**src/rtl/regfile_pkg.sv**
```systemverilog
// Shared defaults and write-port indices for the multi-port MIPS register file.
package regfile_pkg;
  localparam int DEF_DATA_W = 32;
  localparam int DEF_ADDR_W = 5;
  localparam int DEF_NUM_RD = 2;
  localparam int WP_ALU     = 0;
  localparam int WP_LOAD    = 1;
endpackage

```
**src/rtl/regfile_scoreboard.sv**
```systemverilog
// Per-register busy bits: issue sets, writeback clears, issue wins on the same edge.
module regfile_scoreboard
  import regfile_pkg::*;
#(
  parameter int ADDR_W   = DEF_ADDR_W,
  parameter int NUM_RD   = DEF_NUM_RD,
  parameter int ZERO_REG = 1
) (
  input  logic                     clk,
  input  logic                     rst_n,
  input  logic [NUM_RD*ADDR_W-1:0] rd_addr,
  input  logic [1:0]               wr_act,
  input  logic [1:0][ADDR_W-1:0]   wr_addr,
  input  logic                     iss_en,
  input  logic [ADDR_W-1:0]        iss_addr,
  output logic [NUM_RD-1:0]        rd_busy
);
  localparam int DEPTH = 1 << ADDR_W;

  logic [DEPTH-1:0] busy;
  logic             iss_ok;

  assign iss_ok = iss_en && !(ZERO_REG != 0 && iss_addr == '0);

  // Set is applied after the clears so a new producer supersedes a completing one.
  always_ff @(posedge clk or negedge rst_n) begin
    if (!rst_n) begin
      busy <= '0;
    end else begin
      for (int p = 0; p < 2; p++)
        if (wr_act[p]) busy[wr_addr[p]] <= 1'b0;
      if (iss_ok) busy[iss_addr] <= 1'b1;
    end
  end

  for (genvar k = 0; k < NUM_RD; k++) begin : g_rd
    logic [ADDR_W-1:0] a;
    logic              hit;
    assign a   = rd_addr[k*ADDR_W +: ADDR_W];
    assign hit = (wr_act[WP_ALU] && wr_addr[WP_ALU] == a) ||
                 (wr_act[WP_LOAD] && wr_addr[WP_LOAD] == a);
    assign rd_busy[k] = busy[a] & ~hit;
  end
endmodule

```
**src/rtl/regfile_mp.sv**
```systemverilog
// Multi-port register file: NUM_RD bypassed read ports, ALU and load write ports, busy scoreboard.
module regfile_mp
  import regfile_pkg::*;
#(
  parameter int DATA_W   = DEF_DATA_W,
  parameter int ADDR_W   = DEF_ADDR_W,
  parameter int NUM_RD   = DEF_NUM_RD,
  parameter int ZERO_REG = 1
) (
  input  logic                     clk,
  input  logic                     rst_n,
  input  logic [NUM_RD*ADDR_W-1:0] rd_addr,
  output logic [NUM_RD*DATA_W-1:0] rd_data,
  output logic [NUM_RD-1:0]        rd_busy,
  input  logic [1:0]               wr_en,
  input  logic [2*ADDR_W-1:0]      wr_addr,
  input  logic [2*DATA_W-1:0]      wr_data,
  input  logic                     iss_en,
  input  logic [ADDR_W-1:0]        iss_addr,
  output logic                     wr_conflict
);
  localparam int DEPTH = 1 << ADDR_W;

  logic [DEPTH-1:0][DATA_W-1:0] mem;
  logic [1:0][ADDR_W-1:0]       wa;
  logic [1:0][DATA_W-1:0]       wd;
  logic [1:0]                   wr_act;

  assign wa = wr_addr;
  assign wd = wr_data;

  // A write to r0 is dropped entirely when r0 is hardwired.
  for (genvar p = 0; p < 2; p++) begin : g_wp
    assign wr_act[p] = wr_en[p] && !(ZERO_REG != 0 && wa[p] == '0);
  end

  // Load port is written last so it wins a same-address collision.
  always_ff @(posedge clk or negedge rst_n) begin
    if (!rst_n) begin
      mem <= '0;
    end else begin
      if (wr_act[WP_ALU])  mem[wa[WP_ALU]]  <= wd[WP_ALU];
      if (wr_act[WP_LOAD]) mem[wa[WP_LOAD]] <= wd[WP_LOAD];
    end
  end

  always_ff @(posedge clk or negedge rst_n) begin
    if (!rst_n) wr_conflict <= 1'b0;
    else        wr_conflict <= wr_en[WP_ALU] && wr_en[WP_LOAD] &&
                               (wa[WP_ALU] == wa[WP_LOAD]) && (wa[WP_ALU] != '0);
  end

  for (genvar k = 0; k < NUM_RD; k++) begin : g_rd
    logic [ADDR_W-1:0] a;
    logic [DATA_W-1:0] d;
    assign a = rd_addr[k*ADDR_W +: ADDR_W];
    always_comb begin
      d = mem[a];
      if (wr_act[WP_ALU] && wa[WP_ALU] == a)   d = wd[WP_ALU];
      if (wr_act[WP_LOAD] && wa[WP_LOAD] == a) d = wd[WP_LOAD];
      if (ZERO_REG != 0 && a == '0)            d = '0;
    end
    assign rd_data[k*DATA_W +: DATA_W] = d;
  end

  regfile_scoreboard #(
    .ADDR_W  (ADDR_W),
    .NUM_RD  (NUM_RD),
    .ZERO_REG(ZERO_REG)
  ) u_sb (
    .clk     (clk),
    .rst_n   (rst_n),
    .rd_addr (rd_addr),
    .wr_act  (wr_act),
    .wr_addr (wa),
    .iss_en  (iss_en),
    .iss_addr(iss_addr),
    .rd_busy (rd_busy)
  );
endmodule

```
**config.mk**
```make
export PLATFORM = ihp-sg13g2
export DESIGN_NAME = regfile_mp
export DESIGN_NICKNAME = d
export VERILOG_FILES = /design/src/rtl/regfile_pkg.sv /design/src/rtl/regfile_scoreboard.sv /design/src/rtl/regfile_mp.sv
export SDC_FILE = /design/constraint.sdc
export NUM_CORES = 2
export LEC_CHECK = 0
export ABC_CLOCK_PERIOD_IN_PS = 5200
export BUFFER_PORTS_ARGS = -buffer_cell sg13g2_buf_2
export CORE_ASPECT_RATIO = 1.75
export CORE_MARGIN = 24
export CORE_UTILIZATION = 50
export DETAILED_ROUTE_END_ITERATION = 10
export PLACE_DENSITY_LB_ADDON = 0.3
export SLEW_MARGIN = 30
export SYNTH_ARGS = -nofsm -noshare
export SYNTH_HDL_FRONTEND = slang
export SYNTH_SLANG_ARGS = --single-unit
```
**constraint.sdc**
```tcl
create_clock -name clk -period 5.2 [get_ports clk]
set_input_delay 1.56 -clock clk [delete_from_list [all_inputs] [get_ports clk]]
set_output_delay 1.56 -clock clk [all_outputs]
set_load 0.03 [all_outputs]
```
**ihp-sg13g2_excerpts/config.mk**
```make
# Excerpt of ihp-sg13g2/config.mk
# The design's config.mk overrides what is set with ?=.
export DONT_USE_CELLS += \
sg13g2_lgcp_1 \
sg13g2_sighold \
sg13g2_slgcp_1 \
sg13g2_dfrbp_2
export CORE_MARGIN ?= 17.5
export PLACE_DENSITY ?= 0.65
export MIN_ROUTING_LAYER    ?= Metal2
export MAX_ROUTING_LAYER    ?= Metal5
```
**ihp-sg13g2_excerpts/tech.lef**
```lef
# Excerpt of ihp-sg13g2/lef/sg13g2_tech.lef
LAYER Metal1
  TYPE ROUTING ;
  DIRECTION HORIZONTAL ;
  PITCH 0.42 ;
  WIDTH 0.16 ;
END Metal1
LAYER Metal2
  TYPE ROUTING ;
  DIRECTION VERTICAL ;
  PITCH 0.48 ;
  WIDTH 0.20 ;
END Metal2
LAYER Metal3
  TYPE ROUTING ;
  DIRECTION HORIZONTAL ;
  PITCH 0.42 ;
  WIDTH 0.20 ;
END Metal3
LAYER Metal4
  TYPE ROUTING ;
  DIRECTION VERTICAL ;
  PITCH 0.48 ;
  WIDTH 0.20 ;
END Metal4
LAYER Metal5
  TYPE ROUTING ;
  DIRECTION HORIZONTAL ;
  PITCH 0.42 ;
  WIDTH 0.20 ;
END Metal5
# Excerpt of ihp-sg13g2/lef/sg13g2_stdcell.lef
SITE CoreSite
  CLASS CORE ;
  SIZE 0.48 BY 3.78 ;
END CoreSite
```
**ihp-sg13g2_excerpts/setRC.tcl**
```tcl
# Excerpt of ihp-sg13g2/setRC.tcl
# kohm/um and pF/um, for estimates until the routed wires are extracted.
set_layer_rc -layer Metal2 -resistance 2.53519E-03 -capacitance 1.69121E-04
set_layer_rc -layer Metal3 -resistance 1.54329E-03 -capacitance 1.82832E-04
set_layer_rc -layer Metal4 -resistance 6.31424E-04 -capacitance 1.66454E-04
set_layer_rc -layer Metal5 -resistance 6.84051E-04 -capacitance 8.57431E-05
set_wire_rc -signal -resistance 2.07259E-03 -capacitance 1.73072E-04
set_wire_rc -clock -resistance 2.48603E-03 -capacitance 1.44812E-04
```
**ihp-sg13g2_excerpts/cells.lib**
```liberty
/* Excerpt of the cell library that the flow read, with its values unchanged. It holds, for a
   selection of cell families, the type with the most instances after synthesis. Some cells of the
   worst setup path after layout are included. Delay tables are given for some arcs of that path,
   cut to the rows and columns near its slews and loads. Of an arc's conditions, only those that set
   its delay on the path are kept. Other cells, attributes and tables are omitted. */
/* ihp-sg13g2/lib/sg13g2_stdcell_typ_1p20V_25C.lib */
library (sg13g2_stdcell_typ_1p20V_25C) {
  delay_model : table_lookup;
  capacitive_load_unit (1,pf);
  leakage_power_unit : "1pW";
  time_unit : "1ns";
  voltage_unit : "1V";
  nom_temperature : 25;
  nom_voltage : 1.2;
  operating_conditions (sg13g2_stdcell_typ_1p20V_25C) {
    process : 1;
    temperature : 25;
    voltage : 1.2;
  }
  lu_table_template (TIMING_DELAY_7x7ds1) {
    variable_1 : input_net_transition;
    variable_2 : total_output_net_capacitance;
  }
  cell (sg13g2_a21oi_1) {
    area : 9.072;
    cell_leakage_power : 114.477;
    pin (Y) {
      direction : "output";
      function : "!((A1*A2)+B1)";
    }
    pin (A1) {
      direction : "input";
      capacitance : 0.00301392;
    }
    pin (A2) {
      direction : "input";
      capacitance : 0.00304949;
    }
    pin (B1) {
      direction : "input";
      capacitance : 0.00287829;
    }
  }
  cell (sg13g2_a221oi_1) {
    area : 14.5152;
    pin (Y) {
      direction : "output";
      function : "!((A1*A2)+(B1*B2)+C1)";
      timing () {
        related_pin : "A1";
        timing_sense : negative_unate;
        timing_type : combinational;
        when : "(A2 * !B1 * !B2 * !C1)";
        cell_fall (TIMING_DELAY_7x7ds1) {
          index_1 ("0.0186, 0.0966");
          index_2 ("0.001, 0.0234");
          values ( \
            "0.0513112, 0.151401", \
            "0.0874307, 0.193523" \
          );
        }
      }
    }
    pin (A1) {
      direction : "input";
      capacitance : 0.00296655;
    }
    pin (A2) {
      direction : "input";
      capacitance : 0.00300247;
    }
    pin (B1) {
      direction : "input";
      capacitance : 0.00292453;
    }
    pin (B2) {
      direction : "input";
      capacitance : 0.00302059;
    }
    pin (C1) {
      direction : "input";
      capacitance : 0.0028559;
    }
  }
  cell (sg13g2_a22oi_1) {
    area : 10.8486;
    pin (Y) {
      direction : "output";
      function : "!((A1*A2)+(B1*B2))";
      timing () {
        related_pin : "B1";
        timing_sense : negative_unate;
        timing_type : combinational;
        when : "(A1 * !A2)";
        cell_rise (TIMING_DELAY_7x7ds1) {
          index_1 ("0.0186, 0.0966");
          index_2 ("0.0234, 0.039");
          values ( \
            "0.189285, 0.279486", \
            "0.225227, 0.315707" \
          );
        }
      }
    }
    pin (A1) {
      direction : "input";
      capacitance : 0.00310361;
    }
    pin (A2) {
      direction : "input";
      capacitance : 0.00309569;
    }
    pin (B1) {
      direction : "input";
      capacitance : 0.00303787;
    }
    pin (B2) {
      direction : "input";
      capacitance : 0.00301539;
    }
  }
  cell (sg13g2_and2_1) {
    area : 9.072;
    pin (X) {
      direction : "output";
      function : "(A*B)";
      timing () {
        related_pin : "A";
        timing_sense : positive_unate;
        timing_type : combinational;
        cell_rise (TIMING_DELAY_7x7ds1) {
          index_1 ("0.174, 0.3294");
          index_2 ("0.001, 0.0234, 0.039");
          values ( \
            "0.119611, 0.190195, 0.234048", \
            "0.149466, 0.222967, 0.266575" \
          );
        }
      }
    }
    pin (A) {
      direction : "input";
      capacitance : 0.00254256;
    }
    pin (B) {
      direction : "input";
      capacitance : 0.00253612;
    }
  }
  cell (sg13g2_buf_4) {
    area : 14.5152;
    pin (X) {
      direction : "output";
      function : "A";
      timing () {
        related_pin : "A";
        timing_sense : positive_unate;
        timing_type : combinational;
        cell_fall (TIMING_DELAY_7x7ds1) {
          index_1 ("0.0966, 0.174, 0.3294");
          index_2 ("0.001, 0.0936");
          values ( \
            "0.0998451, 0.165055", \
            "0.124525, 0.191821", \
            "0.159644, 0.231784" \
          );
        }
      }
    }
    pin (A) {
      direction : "input";
      capacitance : 0.00370215;
    }
  }
  cell (sg13g2_dfrbpq_1) {
    area : 48.9888;
    cell_leakage_power : 510.516;
    pin (Q) {
      direction : "output";
      function : "IQ";
    }
    pin (CLK) {
      direction : "input";
      capacitance : 0.00276968;
    }
    pin (D) {
      direction : "input";
      capacitance : 0.00141962;
    }
    pin (RESET_B) {
      direction : "input";
      capacitance : 0.00508666;
    }
    ff (IQ,IQN) {
      clear : "RESET_B'";
      clocked_on : "CLK";
      next_state : "D";
    }
  }
  cell (sg13g2_mux2_1) {
    area : 18.144;
    pin (X) {
      direction : "output";
      function : "(!S*A0)+(S*A1)";
      timing () {
        related_pin : "A0";
        timing_sense : positive_unate;
        timing_type : combinational;
        cell_rise (TIMING_DELAY_7x7ds1) {
          index_1 ("0.174, 0.3294, 0.6408");
          index_2 ("0.001, 0.0234");
          values ( \
            "0.136505, 0.207222", \
            "0.170835, 0.242963", \
            "0.218396, 0.296652" \
          );
        }
      }
    }
    pin (A0) {
      direction : "input";
      capacitance : 0.00278055;
    }
    pin (A1) {
      direction : "input";
      capacitance : 0.00288461;
    }
    pin (S) {
      direction : "input";
      capacitance : 0.00505031;
    }
  }
  cell (sg13g2_nand2_1) {
    area : 7.2576;
    cell_leakage_power : 81.2456;
    pin (Y) {
      direction : "output";
      function : "!(A*B)";
    }
    pin (A) {
      direction : "input";
      capacitance : 0.00288593;
    }
    pin (B) {
      direction : "input";
      capacitance : 0.00297812;
    }
  }
  cell (sg13g2_nor2_1) {
    area : 7.2576;
    pin (Y) {
      direction : "output";
      function : "!(A+B)";
      timing () {
        related_pin : "A";
        timing_sense : negative_unate;
        timing_type : combinational;
        cell_rise (TIMING_DELAY_7x7ds1) {
          index_1 ("0.0186, 0.0966");
          index_2 ("0.0648, 0.108");
          values ( \
            "0.410879, 0.65908", \
            "0.442904, 0.691418" \
          );
        }
      }
    }
    pin (A) {
      direction : "input";
      capacitance : 0.00304068;
    }
    pin (B) {
      direction : "input";
      capacitance : 0.00291906;
    }
  }
  cell (sg13g2_o21ai_1) {
    area : 9.072;
    cell_leakage_power : 126.64;
    pin (Y) {
      direction : "output";
      function : "!((A1+A2)*B1)";
    }
    pin (A1) {
      direction : "input";
      capacitance : 0.00337155;
    }
    pin (A2) {
      direction : "input";
      capacitance : 0.0033406;
    }
    pin (B1) {
      direction : "input";
      capacitance : 0.00320963;
    }
  }
}
```
-- Word level (Yosys, flattened, before mapping)
Index checks and enable logic that the tools add are counted.
Widths: inputs -> output; s select.
- memory bits (writable): 0
- logic and storage cells: 111
- latch bits: 0
- output and inout bits: 67
- bits of input ports: 94
- register bits after elaboration: 1057
- memories kept: 0
- bits in read-only memories: 0
- shifts and indexed selects: 0
- eq/ne operators: 5
- multiply operators: 0
- add/sub/neg operators: 0
- $lt $le $gt $ge: 8
- multiplexer cells: 31
- reductions and logical operators: 24
- bitwise logic cells: 9
- div/mod/pow operators: 0
- operators by type and width (kind ; count):
    $bwmux 1024 ; 2
    $mux 1024 ; 2
    $mux 32 ; 13
    $bmux 32 s5 ; 2
    $demux 32 s5 ; 2
    $and 32x32->32 ; 2
    $not 32->32 ; 2
    $or 32x32->32 ; 1
    $lt 5x6->1 const B ; 5
    $eq 5x5->1 ; 5
    $logic_not 5->1 ; 5
    $demux 1 s5 ; 3
    $ge 5x1->1 const B ; 3
    $logic_and 1x1->1 ; 13
    $bmux 1 s5 ; 2
    $mux 1 ; 5
    $reduce_bool 5->1 ; 1
    $logic_not 1->1 ; 3
    $and 1x1->1 ; 2
    $logic_or 1x1->1 ; 2
    $not 1->1 ; 2

-- Logic depth before layout (Yosys ltp)
- depth after elaboration: 11
- mapped depth: 11
- mapped depth without buffers: 6

-- Cells and area by module
Synthesis repeated with hierarchy kept, for this count alone.
- cell total of the unflattened synthesis: 7532
- area, all modules: 127153.3 sq um
- by module, submodules not included (module ; cells each ; seq. area each (sq um) ; times used ; area an instance (sq um)):
    regfile_mp ; 7271 ; 48645.9 ; 1 ; 122674.6
    regfile_scoreboard ; 261 ; 1567.6 ; 1 ; 4478.7

-- Least setup slack after synthesis
Ideal clock, no wire load.
- path kind: input to output
- start: input wr_addr[5]
- end: output rd_data[37]
- stages: 11
- arrival: 2.747 ns
- setup slack: 0.893 ns
- buffers on the path: 5
- data required time: 3.640 ns
- cells stage by stage: buf_8 nor2_2 buf_4 a21o_1 nor4_2 buf_8 or2_2 buf_8 buf_16 a221oi_1 a221oi_1
- word-level cells in the longest chain between the ends: 6
- elaborated cells on any way between the ends: 7
- those cells by class: eq/ne (1); mux (2); reduce/logical (4)
- ends and longest elaborated chain (what ; line ; source):
    start, declared ; regfile_mp.sv:16 ; input logic [2*ADDR_W-1:0] wr_addr,
    $logic_not 5->1 ; regfile_mp.sv:34 ; assign wr_act[p] = wr_en[p] && !(ZERO_REG != 0 && wa[p] == '0);
    $logic_not 1->1 ; regfile_mp.sv:34 ;
    $logic_and 1x1->1 ; regfile_mp.sv:34 ;
    $logic_and 1x1->1 (*) ; regfile_mp.sv:60 ; if (wr_act[WP_LOAD] && wa[WP_LOAD] == a) d = wd[WP_LOAD];
    $mux 32 (*) ; regfile_mp.sv:60 ;
    $mux 32 (*) ; regfile_mp.sv:61 ; if (ZERO_REG != 0 && a == '0) d = '0;
    end, declared ; regfile_mp.sv:13 ; output logic [NUM_RD*DATA_W-1:0] rd_data,
Every way passes the cells marked *; elsewhere a longest branch is shown, timed or not.

-- Worst setup path after layout
- start: input rd_addr[9]
- end: output rd_data[38]
- word-level cells in the longest chain between the ends: 5
- elaborated cells on any way between the ends: 10
- those cells by class: eq/ne (2); mux (5); reduce/logical (3)
- ends and longest elaborated chain (what ; line ; source):
    start, declared ; regfile_mp.sv:12 ; input logic [NUM_RD*ADDR_W-1:0] rd_addr,
    $bmux 32 s5 / $eq 5x5->1 (equally long branches) ; regfile_mp.sv:58, regfile_mp.sv:59 ;
    $mux 32 (implied by the code) / $logic_and 1x1->1 (equally long branches) ; regfile_mp.sv:58, regfile_mp.sv:59 ;
    $mux 32 ; regfile_mp.sv:59 ; if (wr_act[WP_ALU] && wa[WP_ALU] == a) d = wd[WP_ALU];
    $mux 32 ; regfile_mp.sv:60 ;
    $mux 32 (*) ; regfile_mp.sv:61 ;
Every way passes the cells marked *; elsewhere a longest branch is shown, timed or not. The select of a mux whose other input is x is not followed.

-- The excerpt's cells in the synthesized netlist
- instances and area (cell ; count ; area (sq um)):
    a21oi_1 ; 1173 ; 10641.5
    dfrbpq_1 ; 1024 ; 50164.5
    o21ai_1 ; 731 ; 6631.6
    nand2_1 ; 680 ; 4935.2
    nor2_1 ; 554 ; 4020.7
    mux2_1 ; 503 ; 9126.4
    buf_4 ; 250 ; 3628.8
    and2_1 ; 125 ; 1134.0
    a22oi_1 ; 107 ; 1160.8
    a221oi_1 ; 90 ; 1306.4
    other types (29) ; 2178 ; 36547.5
    total ; 7415 ; 129297.4

-- Cell delays on the worst setup path of the routed design
With extracted wires. A load is pins plus wire; the timer also models wire resistance, so a delay can differ from the table's value at that load.
- path kind: input to output
- arrival at the input port: 1.5600 ns
- arcs (cell ; pins ; edges ; wire delay to the input (ns) ; slew at the input (ns) ; output load (pF) ; arc delay (ns) ; output arrival (ns)):
    buf_2 ; A -> X ; fall -> fall ; 0.0001 ; 0.0002 ; 0.0887 ; 0.1583 ; 1.7184
    buf_4 ; A -> X ; fall -> fall ; 0.0025 ; 0.1435 ; 0.0918 ; 0.1771 ; 1.8981
    nor2_1 ; A -> Y ; fall -> rise ; 0.0007 ; 0.0880 ; 0.0869 ; 0.5646 ; 2.4633
    buf_1 ; A -> X ; rise -> rise ; 0.0033 ; 0.7150 ; 0.0747 ; 0.3976 ; 2.8642
    and2_1 ; A -> X ; rise -> rise ; 0.0012 ; 0.3088 ; 0.0054 ; 0.1599 ; 3.0254
    a221oi_1 ; A1 -> Y ; rise -> fall ; 0.0000 ; 0.0444 ; 0.0049 ; 0.0810 ; 3.1064
    a22oi_1 ; B1 -> Y ; fall -> rise ; 0.0000 ; 0.0964 ; 0.0246 ; 0.2315 ; 3.3380
    mux2_1 ; A0 -> X ; rise -> rise ; 0.0008 ; 0.2420 ; 0.0041 ; 0.1613 ; 3.5000
    buf_2 ; A -> X ; rise -> rise ; 0.0000 ; 0.0391 ; 0.0344 ; 0.1168 ; 3.6169
- arrival: 3.6175 ns
- data required time: 3.6400 ns
- setup slack: 0.0225 ns

==> summary by stage <==
Status
The flow ran to the end, but the final reports show violations. The final reports fail on fanout limit.

Global routing
The via count of the first global-routing pass is 61020. The global-route wire length before repair is 573600 um. Global routing used 5.465% of the available Metal4 tracks. The combined global-route utilization of all metal layers is 16.74%. In this run the most used layer during global routing was Metal2.

In the global route stage, Metal3 resource usage came out at 24.54%. Global routing consumed, on the Metal2 layer, 38.67% of the routing resources. The total congestion overflow after global routing is 0. The pin count of the biggest net entering global routing is 17. The initial antenna violation count is 10.

Worst setup path
The launch point of the critical path is rd_addr[9]. In this run the critical register-to-register path is captured at mem[902]$_DFF_PN0_. In this run the worst setup path terminates at rd_data[38]. STA puts the critical path data arrival time at 3.62 ns. By startpoint and endpoint, the worst setup path is classified as in -> out. The signal on the critical path passes through buf_2 > buf_4 > nor2_1 > buf_1 > and2_1 > a221oi_1 > a22oi_1 > mux2_1 > buf_2.

Along the worst path, the maximum fanout reaches 8. Among all stages on the critical path, the largest delay is contributed by sg13g2_nor2_1. The depth of the most critical reg-to-reg path is 3. The critical path endpoint category is a primary output. The worst reg2reg path startpoint is mem[902]$_DFF_PN0_.

The data required time of the worst path is 3.64 ns. The register-to-register path setup slack is 4.54 ns. Among the stages of the critical path, the cell type that occurs most often is sg13g2_buf_2. The element type at the critical path start is a primary input.

The stage delay of the slowest cell on the critical path is 0.56 ns.

Placement
The port buffer count is 160. The detailed-placement wirelength estimate is 332000 um. Routability-driven placement finished with a final weighted congestion of 0.6032.

Yosys
After synthesis the netlist holds a flip-flop and latch count of 1024. The post-synthesis area per instance is 17.44 um^2. The number of nets in the synthesized netlist is 7509.

The share of synthesized area in the top cell type comes to 38.80%. Synthesis produced a netlist whose cell count is 7415. The number of distinct standard cells referenced by the synthesized netlist is 39. Among all flip-flop cells after synthesis, the most frequent one is sg13g2_dfrbpq_1. The most area-hungry cell type in the Yosys netlist is sg13g2_dfrbpq_1.

The sequential element share of the synthesized area is 38.80%. The netlist area before placement is 129300 um^2. The count of warnings emitted by yosys is 1. By area the synthesized netlist is led by sg13g2_dfrbpq_1 39%, sg13g2_mux4_1 13%, sg13g2_a21oi_1 8.2%, sg13g2_mux2_1 7.1%, sg13g2_o21ai_1 5.1%.

Die
The floorplan step defined a core boundary enclosing 256900 um^2. The floorplan has 177 rows. The starting density of the core is 50.33%. Across the placement rows, the number of tap cells is 0.

The die extent in y is 720.7 um. The area of the die is 311600 um^2. 161 I/O pins were placed. The x dimension of the die is 432.4 um.

STA
Based on the critical path, the design can be clocked at up to 193.1 MHz. The final max-slew violation count came to 0. The number of max-fanout violations in the final report was 2. The final hold violation count is 0. The number of endpoints failing setup at the final stage is 0. The slew of the pin with the lowest slew margin is 1.179 ns. For the final routed database, the setup TNS stands at 0 ns. Setup repair after global routing left no endpoint under its margin.

The final setup skew is 0 ns. The smallest clock period supported by the final layout is computed as 5.178 ns. Headroom to the max-slew limit came out at 52.99%. Across all hold checks on the routed design, the worst slack comes to 0.3030 ns. The worst path uses 99.57% of the clock period.

Routing
The first-pass iteration count of the detailed router is 5. The DRC violation total after the first TritonRoute iteration is 7408. The DRC violations left is 0. The via count of the routed design is 67380. The post-detailed-route wirelength per cell is 50.46 um. The final layout contains routed wiring with a total length of 419800 um. In this run the remaining antenna-violating nets after routing total 0. The mean number of vias per cell is 8.099.

Pwr
The total power is 27.23 mW. Power spread over the standard cell area amounts to 197.7 nW/um^2. The worst-case vdd ir drop is 4.304 mV. In this run the static leakage power is 8332 nW.

Clock network
The CTS H-tree depth is 5. TritonCTS built the clock tree. The number of clock buffers inserted by TritonCTS is 177. Clock tree synthesis found a total of 1024 sinks.

The post-CTS clock slew at the launch and capture registers of the worst setup and hold paths is 0.03 ns. The longest clock path from root to sink contains 4 buffers. The later pin in the worst-skew pair is clocked with a latency of 0.42 ns. The clock root buffer is sg13g2_buf_16. The number of hold buffers added after CTS was 0.

Cells and area
The library cells used most frequently in the layout, excluding fill and tap cells, are 1261 x sg13g2_buf_1, 1173 x sg13g2_a21oi_1, 1024 x sg13g2_dfrbpq_1. Summing all flip-flop and latch instances after layout gives 50160 um^2. Summing all multi-input logic gate instances after layout gives 65550 um^2. The library cell used most frequently in the layout, excluding fill and tap cells, is sg13g2_buf_1. The total of fill cells in the finished design is 13990. The total number of nets in the final design is 8411. Of the cells placed in the final design, the portion with a size suffix greater than 1 is 7.937%. From synthesis to final layout, the design area changed by 6.526%.

The utilization after layout is 53.61%.

Worst hold path
The worst min-delay path category is reg -> reg. The worst hold path begins at u_sb.busy[11]$_DFF_PN0_. The hold path depth is 2.

Flow run
The number of maximum-capacitance violations is 0.
-- cell type report --
type | instances | area share (%)
multi-input combinational | 5401 | 47.59
sequential | 1024 | 36.42
timing repair buffer | 1683 | 10.02
clock buffer | 177 | 5.829
inverter | 30 | 0.1199
antenna | 5 | 0.01976
-- synth_stat cells, types with 34 or more instances --
master and n:
sg13g2_a21oi_1 1173, sg13g2_dfrbpq_1 1024, sg13g2_o21ai_1 731, sg13g2_nand2_1 680
sg13g2_nor2b_1 626, sg13g2_nor2_1 554, sg13g2_mux2_1 503, sg13g2_mux4_1 450
sg13g2_buf_4 250, sg13g2_buf_8 238, sg13g2_buf_2 232, sg13g2_buf_1 231
sg13g2_nand2b_1 128, sg13g2_and2_1 125, sg13g2_a22oi_1 107, sg13g2_a221oi_1 90
sg13g2_nand3_1 63, sg13g2_nor2_2 34
-- registers in the layout (all words and copies together) (netlist names) --
name	count
u_sb.busy	31
wr_conflict	1
mem	992
-- metal layers --
layer / wire length [um] / vias to the layer above / share of wire, %
Metal5: 3421 / - / 0.81
Metal1: - / 29290 / -
Metal3: 171300 / 5171 / 41
Metal4: 64930 / 306 / 15
Metal2: 180200 / 32620 / 43
-- what timing repair did --
item,in CTS,in global routing
pin swaps,1,2
gates resized for setup,0,7
setup endpoints to repair,1,5
setup buffers,1,0
gates cloned,0,0
-- worst max-delay path, delay by kind of cell --
family | cells | cell delay (ns)
compound gates | 2 | 0.31
buf+inv | 4 | 0.86
mux | 1 | 0.16
simple gates | 2 | 0.72
-- report_power, final --
| group | internal, mW | switching, mW | total, mW |
|---|---|---|---|
| clock | 4.96 | 2.66 | 7.62 |
| combinational | 2.78 | 2.42 | 5.20 |
| sequential | 13.2 | 1.17 | 14.4 |
-- worst min path at each step --
stage	to	slack, ns
floorplan	u_sb.busy[21]$_DFF_PN0_	0.27
finish	u_sb.busy[11]$_DFF_PN0_	0.30
global route	u_sb.busy[11]$_DFF_PN0_	0.32
global placement	u_sb.busy[15]$_DFF_PN0_	0.28
CTS	u_sb.busy[11]$_DFF_PN0_	0.30
detailed placement	u_sb.busy[11]$_DFF_PN0_	0.29
-- logic make-up (layout without fill, tap and decap cells) --
| logic type | after synthesis | in the layout | share of synthesized area [%] |
|---|---|---|---|
| other | 0 | 5 | 0 |
| buffers and inverters | 990 | 1890 | 10.52 |
| flip-flops | 1024 | 1024 | 38.80 |
| XOR/XNOR | 23 | 23 | 0.2582 |
| multiplexers | 953 | 953 | 20.32 |
| AND/OR/NAND/NOR | 2318 | 2318 | 14.78 |
| AO/OA/AOI/OAI | 2107 | 2107 | 15.33 |
-- metrics by stage --
stage / instance area, um^2 / setup WS (ns) / cells
after floorplan: 129300 / 0.8935 / 7415
after global placement: 129600 / -0.07902 / 8137
after detailed placement: 129600 / -0.05448 / 8137
after CTS: 137700 / 0.009117 / 8315
after global routing: 137700 / 0.01882 / 8315
final: 137700 / 0.02247 / 8320
(Power assumes the default switching activity.)
